==> config.mk <==
export PLATFORM = ihp-sg13g2
export DESIGN_NAME = s2mm_packet_arbiter
export DESIGN_NICKNAME = d
export VERILOG_FILES = /design/src/rtl/s2mm_pkg.sv /design/src/rtl/s2mm_packet_arbiter_rr_arbiter.sv /design/src/rtl/s2mm_packet_arbiter.sv
export SDC_FILE = /design/constraint.sdc
export NUM_CORES = 1
export LEC_CHECK = 0
export BUFFER_PORTS_ARGS = -buffer_cell sg13g2_buf_2
export CAP_MARGIN = 0
export CORE_MARGIN = 24
export CORE_UTILIZATION = 51
export DETAILED_ROUTE_END_ITERATION = 8
export GPL_TIMING_DRIVEN = 1
export PLACE_DENSITY = 0.88
export SKIP_CTS_REPAIR_TIMING = 1
export SLEW_MARGIN = 20
export SYNTH_ARGS = -nofsm -noshare
export SYNTH_HDL_FRONTEND = slang
export SYNTH_SLANG_ARGS = --single-unit
==> constraint.sdc <==
create_clock -name clk -period 2.4 [get_ports clk]
set_input_delay 0 -clock clk [delete_from_list [all_inputs] [get_ports clk]]
set_output_delay 0 -clock clk [all_outputs]
set_load 0.05 [all_outputs]
==> src/rtl/s2mm_pkg.sv <==
// Shared types and helpers for the s2mm packet arbiter and its round-robin search.
package s2mm_pkg;

  typedef enum logic {
    ST_IDLE = 1'b0,
    ST_XFER = 1'b1
  } state_t;

  // Upper bound on requesters handled by the generic round-robin search.
  localparam int RR_MAX_REQ = 32;
  localparam int RR_IDX_W   = 5;

  typedef struct packed {
    logic                valid;
    logic [RR_IDX_W-1:0] idx;
  } rr_grant_t;

  // Channel-index width; a single channel still needs one bit.
  function automatic int ch_idx_width(input int n);
    return (n > 1) ? $clog2(n) : 1;
  endfunction

  // First requester at or after ptr, wrapping modulo num.
  function automatic rr_grant_t rr_next_grant(input logic [RR_MAX_REQ-1:0] req,
                                              input int num, input int ptr);
    rr_grant_t g;
    int        c;
    g = '0;
    // Walk offsets from far to near so the requester closest to ptr wins.
    for (int k = RR_MAX_REQ - 1; k >= 0; k--) begin
      if (k < num) begin
        c = ptr + k;
        if (c >= num) c = c - num;
        if (req[c[RR_IDX_W-1:0]]) begin
          g.valid = 1'b1;
          g.idx   = c[RR_IDX_W-1:0];
        end
      end
    end
    return g;
  endfunction

endpackage

==> src/rtl/s2mm_packet_arbiter_rr_arbiter.sv <==
// Combinational round-robin search: one-hot grant plus encoded index, starting at i_ptr.
module rr_arbiter
  import s2mm_pkg::*;
#(
  parameter int N     = 2,
  parameter int IDX_W = ch_idx_width(N)
) (
  input  logic [N-1:0]     i_req,
  input  logic [IDX_W-1:0] i_ptr,
  output logic [N-1:0]     o_grant,
  output logic [IDX_W-1:0] o_idx,
  output logic             o_valid
);

  rr_grant_t w_g;

  // Priority search from the pointer and one-hot decode of the winner.
  always_comb begin
    // NOTE: every output gets a default before any conditional write so no latch is inferred.
    o_grant = '0;
    w_g     = rr_next_grant(RR_MAX_REQ'(i_req), N, int'(i_ptr));
    o_valid = w_g.valid;
    o_idx   = IDX_W'(w_g.idx);
    if (w_g.valid) o_grant[o_idx] = 1'b1;
  end

endmodule

==> src/rtl/s2mm_packet_arbiter.sv <==
// Assembles per-channel FIFO words into AXI-Stream packets, round-robin per packet.
module s2mm_packet_arbiter
  import s2mm_pkg::*;
#(
  parameter int AXIS_DATA_WIDTH = 32,
  parameter int FIFO_DATA_WIDTH = 32,
  parameter int AXIS_DEST_WIDTH = 4,
  parameter int NUM_FIFOS       = 2,
  parameter int PKT_LEN_WIDTH   = 16
) (
  input  logic                                 clk,
  input  logic                                 rstn,
  output logic [NUM_FIFOS-1:0]                 fifo_rden,
  input  logic [NUM_FIFOS-1:0]                 fifo_empty,
  input  logic [NUM_FIFOS*FIFO_DATA_WIDTH-1:0] fifo_data,
  input  logic [NUM_FIFOS*PKT_LEN_WIDTH-1:0]   pkt_len,
  output logic [AXIS_DATA_WIDTH-1:0]           DST_AXIS_tdata,
  output logic [AXIS_DATA_WIDTH/8-1:0]         DST_AXIS_tkeep,
  output logic [AXIS_DEST_WIDTH-1:0]           DST_AXIS_tdest,
  output logic                                 DST_AXIS_tlast,
  output logic                                 DST_AXIS_tvalid,
  input  logic                                 DST_AXIS_tready,
  output logic                                 busy,
  output logic [AXIS_DEST_WIDTH-1:0]           cur_ch
);

  localparam int CH_W = ch_idx_width(NUM_FIFOS);

  state_t                       r_state, w_state_next;
  logic [CH_W-1:0]              r_rr_ptr, r_cur_ch;
  logic [PKT_LEN_WIDTH-1:0]     r_count, r_len;
  logic [AXIS_DATA_WIDTH-1:0]   r_tdata;
  logic [AXIS_DEST_WIDTH-1:0]   r_tdest;
  logic                         r_tlast, r_tvalid;

  logic [NUM_FIFOS-1:0]         w_req, w_grant_onehot;
  logic [CH_W-1:0]              w_grant_idx;
  logic                         w_grant_valid;
  logic [PKT_LEN_WIDTH-1:0]     w_grant_len;
  logic [FIFO_DATA_WIDTH-1:0]   w_head_data;
  logic                         w_head_empty, w_load_en, w_pop, w_last;

  assign w_req     = ~fifo_empty;
  assign w_load_en = !r_tvalid || DST_AXIS_tready;
  assign w_last    = (r_count == r_len - 1'b1);

  rr_arbiter #(.N(NUM_FIFOS), .IDX_W(CH_W)) u_rr (
    .i_req   (w_req),
    .i_ptr   (r_rr_ptr),
    .o_grant (w_grant_onehot),
    .o_idx   (w_grant_idx),
    .o_valid (w_grant_valid)
  );

  // Select the granted channel's length word and the current channel's FIFO head.
  always_comb begin
    w_grant_len  = '0;
    w_head_data  = '0;
    w_head_empty = 1'b1;
    for (int i = 0; i < NUM_FIFOS; i++) begin
      if (w_grant_onehot[i]) w_grant_len = pkt_len[i*PKT_LEN_WIDTH +: PKT_LEN_WIDTH];
      if (r_cur_ch == CH_W'(i)) begin
        w_head_data  = fifo_data[i*FIFO_DATA_WIDTH +: FIFO_DATA_WIDTH];
        w_head_empty = fifo_empty[i];
      end
    end
  end

  // Next-state and pop decision; pops never happen in IDLE or under reset.
  always_comb begin
    w_state_next = r_state;
    w_pop        = 1'b0;
    fifo_rden    = '0;
    case (r_state)
      ST_IDLE: if (w_grant_valid) w_state_next = ST_XFER;
      ST_XFER: begin
        if (rstn && w_load_en && !w_head_empty) begin
          w_pop = 1'b1;
          if (w_last) w_state_next = ST_IDLE;
        end
      end
      default: w_state_next = ST_IDLE;
    endcase
    for (int i = 0; i < NUM_FIFOS; i++) fifo_rden[i] = w_pop && (r_cur_ch == CH_W'(i));
  end

  // State register.
  always_ff @(posedge clk) begin
    // NOTE: sequential state uses non-blocking assignments so every flop sees pre-edge values.
    if (!rstn) r_state <= ST_IDLE;
    else       r_state <= w_state_next;
  end

  // Grant bookkeeping: channel, latched length, word count and round-robin pointer.
  always_ff @(posedge clk) begin
    if (!rstn) begin
      r_rr_ptr <= '0;
      r_cur_ch <= '0;
      r_len    <= '0;
      r_count  <= '0;
    end else if (r_state == ST_IDLE) begin
      if (w_grant_valid) begin
        r_cur_ch <= w_grant_idx;
        r_len    <= (w_grant_len == '0) ? PKT_LEN_WIDTH'(1) : w_grant_len;
        r_count  <= '0;
      end
    end else if (w_pop) begin
      if (w_last) r_rr_ptr <= (r_cur_ch == CH_W'(NUM_FIFOS - 1)) ? '0 : r_cur_ch + 1'b1;
      else        r_count  <= r_count + 1'b1;
    end
  end

  // Output skid-free register: load on pop, drop valid when a slot frees with nothing to load.
  always_ff @(posedge clk) begin
    if (!rstn) begin
      r_tvalid <= 1'b0;
      r_tlast  <= 1'b0;
      r_tdata  <= '0;
      r_tdest  <= '0;
    end else if (w_pop) begin
      r_tvalid <= 1'b1;
      r_tlast  <= w_last;
      r_tdata  <= AXIS_DATA_WIDTH'(w_head_data);
      r_tdest  <= AXIS_DEST_WIDTH'(r_cur_ch);
    end else if (w_load_en) begin
      r_tvalid <= 1'b0;
    end
  end

  assign DST_AXIS_tdata  = r_tdata;
  assign DST_AXIS_tkeep  = '1;
  assign DST_AXIS_tdest  = r_tdest;
  assign DST_AXIS_tlast  = r_tlast;
  assign DST_AXIS_tvalid = r_tvalid;
  assign busy            = (r_state == ST_XFER);
  assign cur_ch          = AXIS_DEST_WIDTH'(r_cur_ch);

endmodule

# [After elaboration in Yosys (flattened, before gate mapping)]
# Cells that the tools add are included.
[word_totals] inputBits=101 ff_bits=70
[classes] n_reduce_logical=14 magnitude_cmp=6 n_bitwise=3 n_eq_ne=3 n_addsub=6 n_mux=29
[ops] op="$mux W16" count=7
[ops] op="$ge A32 B3 Y1 const B" count=1
[ops] op="$mux W32" count=1
[ops] op="$add A16 B1 Y16 const B" count=1
[ops] op="$eq A16 B16 Y1" count=1
[ops] op="$logic_not A16 Y1" count=1
[ops] op="$sub A16 B1 Y16 const B" count=1
[ops] op="$lt A5 B6 Y1 const B" count=2
[ops] op="$mux W1" count=12
[ops] op="$mux W6" count=2
[ops] op="$bmux W1 S5" count=2
[ops] op="$mux W5" count=2
[ops] op="$reduce_and A3 Y1" count=2
[ops] op="$logic_and A1 B1 Y1" count=5
[ops] op="$sub A5 B3 Y5 const B" count=1
[ops] op="$reduce_bool A2 Y1" count=2
[ops] op="$sub A1 B2 Y3 const B" count=1
[ops] op="$add A1 B1 Y2 const B" count=1
[ops] op="$ge A1 B2 Y1 const B" count=1
[ops] op="$logic_not A1 Y1" count=2
[ops] op="$lt A1 B2 Y1 const B" count=1
[ops] op="$mux W2" count=1
[ops] op="$ne A2 B1 Y1 const B" count=1
[ops] op="$ne A2 B2 Y1 const B" count=1
[ops] op="8 further kinds" count=9

# [Logic depth before layout (Yosys ltp)]
# Gate-level depths: netlist of run 1.
[depth] word_depth=16 depth_mapped=10

# [By module]
# From an unflattened synthesis of run 1, not the netlist that was laid out.
[hier_totals] cells_unflattened=565 hier_area_um2=7982.4
[by_module_without_submodules] mod="s2mm_packet_arbiter" seq_area_each_um2=3429.2 area_per_inst_um2=7933.4 n_inst=1 cells_each=559
[by_module_without_submodules] mod="rr_arbiter" seq_area_each_um2=0.0 area_per_inst_um2=49.0 n_inst=1 cells_each=6

# [Worst setup path after synthesis of run 1]
# OpenSTA, ideal clock, no wires.
[synth_timing] kind="flip-flop to flip-flop" from="register r_len[0]" to="register r_rr_ptr" path_buffers=2 setup_slack_ns=0.754 t_arrival_ns=1.528 path_stages_with_launch=10 path_cell_list="dfrbpq_1 buf_8 nor4_2 nand4_1 nor4_2 xnor2_1 and3_1 buf_8 nand3_1 mux2_1"
[synth_between] elab_chain_len=3
[synth_rtl] element="start: declaration" line="s2mm_packet_arbiter.sv:31" rtl="logic [PKT_LEN_WIDTH-1:0] r_count, r_len;"
[synth_rtl] element="start signal: assignment" line="s2mm_packet_arbiter.sv:104" rtl="r_len <= (w_grant_len == '0) ? PKT_LEN_WIDTH'(1) : w_grant_len;"
[synth_rtl] element="$sub A16 B1 Y16" line="s2mm_packet_arbiter.sv:45" rtl="assign w_last = (r_count == r_len - 1'b1);"
[synth_rtl] element="$eq A16 B16 Y1" line="s2mm_packet_arbiter.sv:45"
[synth_rtl] element="$reduce_and A3 Y1 (no source line)"
[synth_rtl] element="end signal: assignment" line="s2mm_packet_arbiter.sv:108" rtl="if (w_last) r_rr_ptr <= (r_cur_ch == CH_W'(NUM_FIFOS - 1)) ? '0 : r_cur_ch + 1'b1;"
[synth_rtl] element="end: declaration" line="s2mm_packet_arbiter.sv:30" rtl="logic [CH_W-1:0] r_rr_ptr, r_cur_ch;"
# Every way passes these cells.
# A chain may end at the register's enable or synchronous reset.

# [Final worst setup path of run 1]
[layout_timing] from="register r_rr_ptr" to="register r_len[0]"
[layout_between] elab_chain_len=16
[layout_rtl] element="$add A1 B1 Y2" line="s2mm_pkg.sv:32" rtl="c = ptr + k;"
[layout_rtl] element="$ge A32 B3 Y1 or $sub A5 B3 Y5 (tied branches)" line="s2mm_pkg.sv:33" rtl="if (c >= num) c = c - num;"
[layout_rtl] element="$mux W5" line="s2mm_pkg.sv:33"
[layout_rtl] element="$bmux W1 S5" line="s2mm_pkg.sv:34" rtl="if (req[c[RR_IDX_W-1:0]]) begin"
[layout_rtl] element="$mux W1 (implied by the code)" line="s2mm_pkg.sv:34"
[layout_rtl] element="$mux W6" line="s2mm_pkg.sv:34"
[layout_rtl] element="$mux W6 *" line="s2mm_pkg.sv:34"
[layout_rtl] element="$lt A1 B2 Y1 (implied by the code) or $ge A1 B1 Y1 (tied branches)" line="s2mm_packet_arbiter_rr_arbiter.sv:24" rtl="if (w_g.valid) o_grant[o_idx] = 1'b1;"
[layout_rtl] element="$logic_and A1 B1 Y1 (implied by the code)" line="s2mm_packet_arbiter_rr_arbiter.sv:24"
[layout_rtl] element="$mux W1 (implied by the code)" line="s2mm_packet_arbiter_rr_arbiter.sv:24"
[layout_rtl] element="$demux W1 S1" line="s2mm_packet_arbiter_rr_arbiter.sv:24"
[layout_rtl] element="$mux W2" line="s2mm_packet_arbiter_rr_arbiter.sv:24"
[layout_rtl] element="$mux W16 (2 in series)" line="s2mm_packet_arbiter.sv:61" rtl="if (w_grant_onehot[i]) w_grant_len = pkt_len[i*PKT_LEN_WIDTH +: PKT_LEN_WIDTH];"
[layout_rtl] element="$logic_not A16 Y1" line="s2mm_packet_arbiter.sv:104"
[layout_rtl] element="$mux W16" line="s2mm_packet_arbiter.sv:104"
# Mark *: on every way between the ends. The rest lies on a longest branch, timed or not. The select of a mux whose other input is x is not followed.

==> results.json, run 1 <==
{
  "status": "finished with violations",
  "violations": "hold timing, fanout limit",
  "period_minus_slack_ns": 2.16,
  "setup_violations": 0,
  "layout.nets": 987,
  "crit_path_start_kind": "flop",
  "syn_inst": 601,
  "grt_max_degree": 17,
  "cts_buffer_depth": 2,
  "dp_cells": 796,
  "num_vias": 6013,
  "place_area_um2": 9850,
  "worstMarginPinSlew_ns": 0.351,
  "power_density_nw_per_um2": 272,
  "vias_per_cell": 6.73,
  "taps": 0,
  "start_util": 0.522,
  "drv_slew": 0,
  "ant_nets": 0,
  "syn-cell-area_um2": 8280,
  "fin_tns_setup_ns": 0,
  "grt_usage": 0.0911,
  "dieArea_um2": 30800,
  "cts_buffers": 17,
  "layout.area.seq_um2": 3430,
  "cts_tree": "built",
  "grt_pass1_wl_mm": 31.7,
  "cap_violations": 0,
  "die_y_um": 175,
  "yosys-top-cells-count": "nor2_1, dfrbpq_1, o21ai_1, buf_1, nand2_1",
  "portBuffers": 139,
  "synth.most_common_cell": "nor2_1",
  "clockRootBuffer": "buf_4",
  "avgRoutedWirePerCell_um": 32.2,
  "leakage_nw": 381,
  "first_global_vias": 4647,
  "core_area_um2": 15900,
  "synth.largest_area_cell": "dfrbpq_1",
  "io_pins": 150,
  "hold-worst-slack_ns": -0.0258,
  "stdcell_count": 894,
  "finalHoldViolations": 3,
  "drive_gt1_frac": 0.179,
  "postSynthAreaPerCell_um2": 13.8,
  "ys_seq_area_frac": 0.414,
  "yosysWarnings": 1,
  "drv_fanout": 1,
  "dr.pass1.iters": 4,
  "fill_cells": 615,
  "clk_latency_ns": 0.34,
  "netlist_top_cells_area": "dfrbpq_1, o21ai_1, nor2_1",
  "drt-total-wl_mm": 28.8,
  "overflow": 0,
  "path_clk_slew_ns": 0.04,
  "antenna_cells": 0,
  "cp.arrival_ns": 2.38,
  "cp_max_fo": 8,
  "drc": 0,
  "rows": 33,
  "fmax_mhz": 462,
  "max_slew_margin": 0.860,
  "synth_cell_types": 31,
  "ys_ff_latch": 70,
  "vdd.ir_drop.worst_v": 0.00546,
  "grt_setup_unrepaired": "no",
  "hp-class": "input pin to flop",
  "synth_top_cell_area_share": 0.414,
  "synth_flop_cell": "dfrbpq_1",
  "gp_congestion": 0.597,
  "worstSetupPathType": "flop to flop",
  "cp-end-kind": "flop",
  "fin_crit_sh": 0.901,
  "cp.required_ns": 2.62,
  "die_w_um": 175,
  "antenna_found_initial": 0,
  "dpl.hpwl_mm": 17.2,
  "area_growth_pct": 38.3,
  "htreeDepth": 4,
  "clock-sinks": 70,
  "stdcell_area_um2": 11500,
  "drtIter0Drc": 761,
  "multi_input_area_um2": 4130,
  "skew_ns": 0.00558
}
-- kinds of logic (layout without fill, tap and decap cells) --
family,Yosys count,count (layout),share of synthesized area
xor gates and xnor gates,13,13,0.0228
AOI/OAI and AO/OA,143,143,0.169
and+or+nand+nor,283,283,0.301
other,2,80,0.00175
muxes,3,3,0.00657
buffers and inverters,87,302,0.0850
DFF,70,70,0.414
-- cells in the final DEF, fill, tap and decap left out, types with 6 or more instances in the layout --
master         count
and2_1            10
nand3_1           23
buf_2            141
a22oi_1            9
dlygate4sd3_1     71
nand4_1           24
buf_8             16
dfrbpq_1          70
o21ai_1           70
nor2_1            71
a21oi_1           48
tielo              6
inv_1             26
tiehi             74
a221oi_1          14
nor4_1            11
nor3_1            21
nand2b_1           8
nand2_1           53
nor2b_1           41
buf_1             47
xnor2_1            8
-- flip-flops by register name, summed over array words and instances, names as in the netlist --
name,cells
DST_AXIS_tdata,32
DST_AXIS_tdest,1
DST_AXIS_tlast,1
DST_AXIS_tvalid,1
busy,1
r_count,16
r_cur_ch,1
r_len,16
r_rr_ptr,1
-- power by group --
group | total [W] | internal [W] | switching, W
Combinational | 0.000560 | 0.000233 | 0.000326
Clock | 0.000872 | 0.000515 | 0.000357
Sequential | 0.00168 | 0.00164 | 0.0000372
Total | 0.00311 | 0.00239 | 0.000720
-- area by class of cell --
| cell class | count | area share |
|---|---|---|
| tie | 80 | 0.0507 |
| clock inverter | 10 | 0.00475 |
| timing repair buffer | 259 | 0.243 |
| clock buffer | 17 | 0.0342 |
| sequential | 70 | 0.299 |
| inverter | 16 | 0.00760 |
| multi-input combinational | 442 | 0.361 |
-- metrics by stage --
stage	power, W	worst slack (ns)	utilization
5_1_grt	0.00321	0.150	0.722
3_3_place_gp	0.00209	0.508	0.621
6_report	0.00311	0.237	0.722
2_1_floorplan	0.00199	0.754	-
4_1_cts	0.00296	0.371	0.649
3_5_place_dp	0.00211	0.392	0.621
-- worst max-delay path, stage by stage (launching register included) --
cell           delay, ns
dfrbpq_1            0.21
nor2_1              0.10
nor2_1              0.11
buf_1               0.18
a22oi_1             0.18
nand4_1             0.23
a221oi_1            0.15
nand4_1             0.24
a221oi_1            0.22
dlygate4sd3_1       0.43
-- routing by layer --
layer   wire [um]  GRT usage  part of all wire
Metal4       4280    0.00248              0.15
Metal2      13900      0.242              0.48
Metal5         51          0            0.0018
Metal3      10600      0.133              0.37
-- final timing paths --
| kind | from | end | slack (ns) | cells after the start |
|---|---|---|---|---|
| worst min register to register | DST_AXIS_tlast | DST_AXIS_tlast | 0.31 | 2 |
| worst max register to register | r_rr_ptr | r_len[0] | 0.24 | 9 |
| worst min-delay path | fifo_data[46] | DST_AXIS_tdata[14] | -0.03 | 5 |
| worst max-delay path | r_rr_ptr | r_len[0] | 0.24 | 9 |
No activity file was read; power rests on OpenSTA's default activity.
==> run 2: changes to the inputs <==
Settings changed: PLACE_DENSITY 0.88 to 0.79.
==> run 2 against run 1 <==
Compared with the run above:
- the flow still finishes with violations (hold timing, fanout limit)
- design area fell by 0.76%
- worst hold slack better by 0.0017 ns
- wire length down 21%
- clock-buffer cell count unchanged
- flip-flop and latch count is the same
- register-to-register slack gained 0.24 ns
- power decreased by 2.8%
- die area unchanged
- first-iteration DRC count fell by 49%
- clock power down 4.0%
- sequential power about the same
- sequential share of layout area increased by 0.23 points
- largest cell class unchanged
==> results.json, run 2 (synthesis gave the netlist of run 1 again) <==
{
  "status": "finished with violations",
  "violations": "hold timing, fanout limit",
  "final_common_cell": "buf_2",
  "wl_metal2_mm": 12.5,
  "skew_ns": 0.00507,
  "place_ws_ns": 0.533,
  "fin_tns_setup_ns": 0,
  "grt_usage": 0.0878,
  "fill_cells": 739,
  "dieArea_um2": 30800,
  "layout_common_cells": "buf_2, tiehi, nor2_1",
  "power_w": 0.00303,
  "internal_power_w": 0.00238,
  "fin_crit_sh": 0.803,
  "grt_max_degree": 17,
  "overflow": 0,
  "dr.pass1.iters": 4,
  "p_switching_w": 0.000642,
  "die_w_um": 175,
  "dp_cells": 798,
  "cts_buffer_depth": 2,
  "place_area_um2": 9860,
  "cp_max_fo": 8,
  "stdcell_area_um2": 11400,
  "path_clk_slew_ns": 0.03,
  "setup_violations": 0,
  "drv_fanout": 1,
  "layout.nets": 983,
  "area_growth_pct": 37.3,
  "grt_pass1_wl_mm": 30.7,
  "cts_tree": "built",
  "wl_metal4_mm": 1.58,
  "io_pins": 150,
  "num_vias": 5289,
  "setup_ws_ns": 0.473,
  "cap_violations": 0,
  "multi_input_area_um2": 4130,
  "leakage_nw": 362,
  "wl_metal3_mm": 8.57,
  "power_frac_clock": 0.277,
  "cts_buffers": 17,
  "hp-class": "input pin to flop",
  "largest_reg_flops": 32,
  "antenna_cells": 0,
  "cp.arrival_ns": 2.12,
  "max_slew_margin": 0.898,
  "drc": 0,
  "clock-sinks": 70,
  "crit_path_start_kind": "flop",
  "drt-total-wl_mm": 22.7,
  "layout.area.seq_um2": 3430,
  "antenna_found_initial": 0,
  "avgRoutedWirePerCell_um": 25.5,
  "dpl.hpwl_mm": 16.5,
  "htreeDepth": 4,
  "vias_per_cell": 5.94,
  "drtIter0Drc": 388,
  "drive_gt1_frac": 0.178,
  "power_density_nw_per_um2": 266,
  "finalHoldViolations": 2,
  "switching_share": 0.212,
  "vdd.ir_drop.worst_v": 0.00241,
  "worstSetupPathType": "flop to flop",
  "gp_congestion": 0.593,
  "start_util": 0.522,
  "hold-worst-slack_ns": -0.0242,
  "cp-end-kind": "flop",
  "sequentialPowerShare": 0.554,
  "clk_latency_ns": 0.33,
  "period_minus_slack_ns": 1.93,
  "cp.required_ns": 2.60,
  "grt_setup_unrepaired": "no",
  "stdcell_count": 890,
  "rows": 33,
  "drv_slew": 0,
  "clockRootBuffer": "buf_4",
  "fmax_mhz": 519,
  "die_y_um": 175,
  "portBuffers": 139,
  "core_area_um2": 15900,
  "p_comb_frac": 0.169,
  "worstMarginPinSlew_ns": 0.255,
  "ant_nets": 0,
  "first_global_vias": 4651,
  "taps": 0
}
-- run 2: per-layer routing --
| layer | part of all wire | vias to the layer above | GRT usage |
|---|---|---|---|
| Metal1 | - | 2604 | - |
| Metal2 | 0.55 | 2413 | 0.238 |
| Metal3 | 0.38 | 268 | 0.124 |
| Metal4 | 0.069 | 4 | 0.00263 |
| Metal5 | 0.0011 | - | 0 |
-- run 2: final cells by class --
class	count	area share
clock buffer	17	0.0345
multi-input combinational	442	0.364
tie	80	0.0511
sequential	70	0.302
clock inverter	10	0.00479
inverter	16	0.00766
timing repair buffer	255	0.237
-- run 2: worst max-delay path: stages (launching register included) --
cell      delay (ns)
dfrbpq_1        0.24
nor4_1          0.25
nand4_1         0.30
nor4_2          0.15
xnor2_1         0.18
and3_1          0.25
buf_1           0.19
a21o_1          0.14
nand3_1         0.08
-- run 2: power by group through the flow --
| stage | Sequential (W) | Clock (W) | Combinational (W) |
|---|---|---|---|
| after CTS | 0.00168 | 0.000850 | 0.000417 |
| after floorplan | 0.00173 | 0 | 0.000267 |
| after global placement | 0.00169 | 0 | 0.000405 |
| after detailed placement | 0.00169 | 0 | 0.000415 |
| after global routing | 0.00168 | 0.000908 | 0.000558 |
| final | 0.00168 | 0.000837 | 0.000511 |
-- run 2: path summary, 6_finish.rpt --
check,start,to,slack (ns),depth (start not counted)
setup / recovery,r_len[7],r_count[8],0.47,8
hold reg to reg,DST_AXIS_tlast,DST_AXIS_tlast,0.30,2
setup reg to reg,r_len[7],r_count[8],0.47,8
hold / removal,fifo_data[32],DST_AXIS_tdata[0],-0.02,5
-- run 2: stage by stage --
| step | hold WS [ns] | utilization |
|---|---|---|
| global placement | 0.187 | 0.621 |
| global route | -0.00685 | 0.717 |
| floorplan | 0.150 | - |
| CTS | -0.159 | 0.650 |
| detailed placement | 0.193 | 0.621 |
| finish | -0.0242 | 0.717 |
==> run 3: changes to the inputs <==
Clock period 2.4 ns to 2 ns, I/O delays scaled along.
==> run 3 against run 2 <==
Compared with the run above:
- the flow still finishes with violations (hold timing, fanout limit)
- register-to-register slack worse by 0.34 ns
- sequential share of layout area shrank 0.15 points
- critical endpoint unchanged
- clock skew increased by 0.00065 ns
- critical path depth stayed put
- core utilization grew 0.37 points
- first-iteration DRC count is 8.8% lower
- worst hold slack improved by 0.0020 ns
==> results.json, run 3 (synthesis gave the netlist of run 1 again) <==
{
  "crit_top_cell": "nand4_1",
  "rows": 33,
  "first_global_vias": 4623,
  "use_metal4": 0.00131,
  "core_area_um2": 15900,
  "area_growth_pct": 38.0,
  "critPathMaxStageDelay_ns": 0.29,
  "crit_chain": "nor4_1 > nand4_1 > nor4_2 > xnor2_1 > and3_1 > buf_2 > nand4_1 > nand3_1",
  "drtIter0Drc": 354,
  "final_common_cell": "buf_2",
  "clk_latency_ns": 0.33,
  "fill_cells": 725,
  "worstSetupPathType": "flop to flop",
  "leakage_nw": 362,
  "crit_path_start_kind": "flop",
  "r2r_cells": 8,
  "hold_start": "fifo_data[48]",
  "drc": 0,
  "violations": "hold timing, fanout limit",
  "largest_reg_flops": 32,
  "period_minus_slack_ns": 1.86,
  "power_density_nw_per_um2": 319,
  "die_w_um": 175,
  "gp_congestion": 0.602,
  "antenna_cells": 0,
  "gr-usage-metal3": 0.129,
  "hold_end": "DST_AXIS_tdata[16]",
  "cap_violations": 0,
  "busiest_layer": "Metal2",
  "r2r-end": "r_count[8]",
  "grt_max_degree": 17,
  "setup_violations": 0,
  "dieArea_um2": 30800,
  "critical_path.slowest_cell": "nand4_1",
  "grt_setup_unrepaired": "no",
  "max_slew_margin": 0.867,
  "avgRoutedWirePerCell_um": 25.1,
  "vdd.ir_drop.worst_v": 0.00421,
  "dr.pass1.iters": 4,
  "portBuffers": 139,
  "num_vias": 5239,
  "hold_depth": 5,
  "drive_gt1_frac": 0.178,
  "status": "finished with violations",
  "io_pins": 150,
  "cp_max_fo": 8,
  "cp.arrival_ns": 2.07,
  "die_y_um": 175,
  "use_metal2": 0.228,
  "hold-worst-slack_ns": -0.0222,
  "layout.nets": 987,
  "cp.required_ns": 2.21,
  "skew_ns": 0.00571,
  "grt_pass1_wl_mm": 30.7,
  "drt-total-wl_mm": 22.5,
  "grt_usage": 0.0866,
  "drv_fanout": 1,
  "vias_per_cell": 5.86,
  "cts_buffers": 17,
  "clockRootBuffer": "buf_4",
  "fin_crit_sh": 0.932,
  "start_util": 0.522,
  "clock-sinks": 70,
  "finalHoldViolations": 3,
  "cts_buffer_depth": 2,
  "r2r_slack_ns": 0.14,
  "ant_nets": 0,
  "fin_tns_setup_ns": 0,
  "path_clk_slew_ns": 0.03,
  "cp-end-kind": "flop",
  "reg2reg_from": "r_len[7]",
  "overflow": 0,
  "antenna_found_initial": 0,
  "fmax_mhz": 536,
  "taps": 0,
  "dpl.hpwl_mm": 16.5,
  "drv_slew": 0,
  "layout_common_cells": "buf_2, tiehi, nor2_1",
  "hp-class": "input pin to flop",
  "worstMarginPinSlew_ns": 0.333,
  "cts_tree": "built",
  "htreeDepth": 4
}
run 3: worst max-delay path: cells and delay by family, from the launching register on:
kind	cells	cell delay, ns
and+or+nand+nor	6	1.17
buffers and inverters	1	0.16
xor gates and xnor gates	1	0.18
DFF	1	0.23
run 3: worst max-delay path by stage:
stage                        start  slack, ns    endpoint  depth (start not counted)
after floorplan           r_len[0]       0.35    r_rr_ptr                          9
after global placement    r_len[7]       0.29    r_rr_ptr                          7
after detailed placement  r_len[7]       0.21    r_rr_ptr                          7
after CTS                 r_len[7]       0.20    r_rr_ptr                          7
after global routing      r_len[7]       0.03  r_count[8]                          8
final                     r_len[7]       0.14  r_count[8]                          8
run 3: layout make-up:
type | count | area, um2 | share of cell area
multi-input cells | 442 | 4130 | 0.362
flip-flops and latches | 70 | 3430 | 0.300
repair buffers | 259 | 2750 | 0.241
tie cells | 80 | 581 | 0.0508
clock buffers | 17 | 392 | 0.0343
inverters | 16 | 87.1 | 0.00762
clock inverters | 10 | 54.4 | 0.00476
run 3: per-stage QoR:
| stage | util | worst slack, ns | instances | total power (W) | area [um2] |
|---|---|---|---|---|---|
| 2_1_floorplan | - | 0.354 | 679 | 0.00239 | 8850 |
| 3_3_place_gp | 0.622 | 0.293 | 799 | 0.00252 | 9870 |
| 3_5_place_dp | 0.622 | 0.212 | 799 | 0.00253 | 9870 |
| 4_1_cts | 0.650 | 0.198 | 826 | 0.00355 | 10300 |
| 5_1_grt | 0.720 | 0.0317 | 894 | 0.00379 | 11400 |
| 6_report | 0.720 | 0.136 | 894 | 0.00364 | 11400 |
run 3: where the power goes:
| group | switching [W] | internal [W] |
|---|---|---|
| logic | 0.000345 | 0.000278 |
| registers | 0.0000395 | 0.00197 |
| clock network | 0.000392 | 0.000616 |
| total | 0.000777 | 0.00287 |
run 3: routing by layer:
layer / vias to the layer above / wire [um] / part of all wire
Metal5: - / 0 / 0
Metal4: 2 / 1520 / 0.068
Metal3: 256 / 8640 / 0.38
Metal2: 2367 / 12300 / 0.55
Metal1: 2614 / - / -
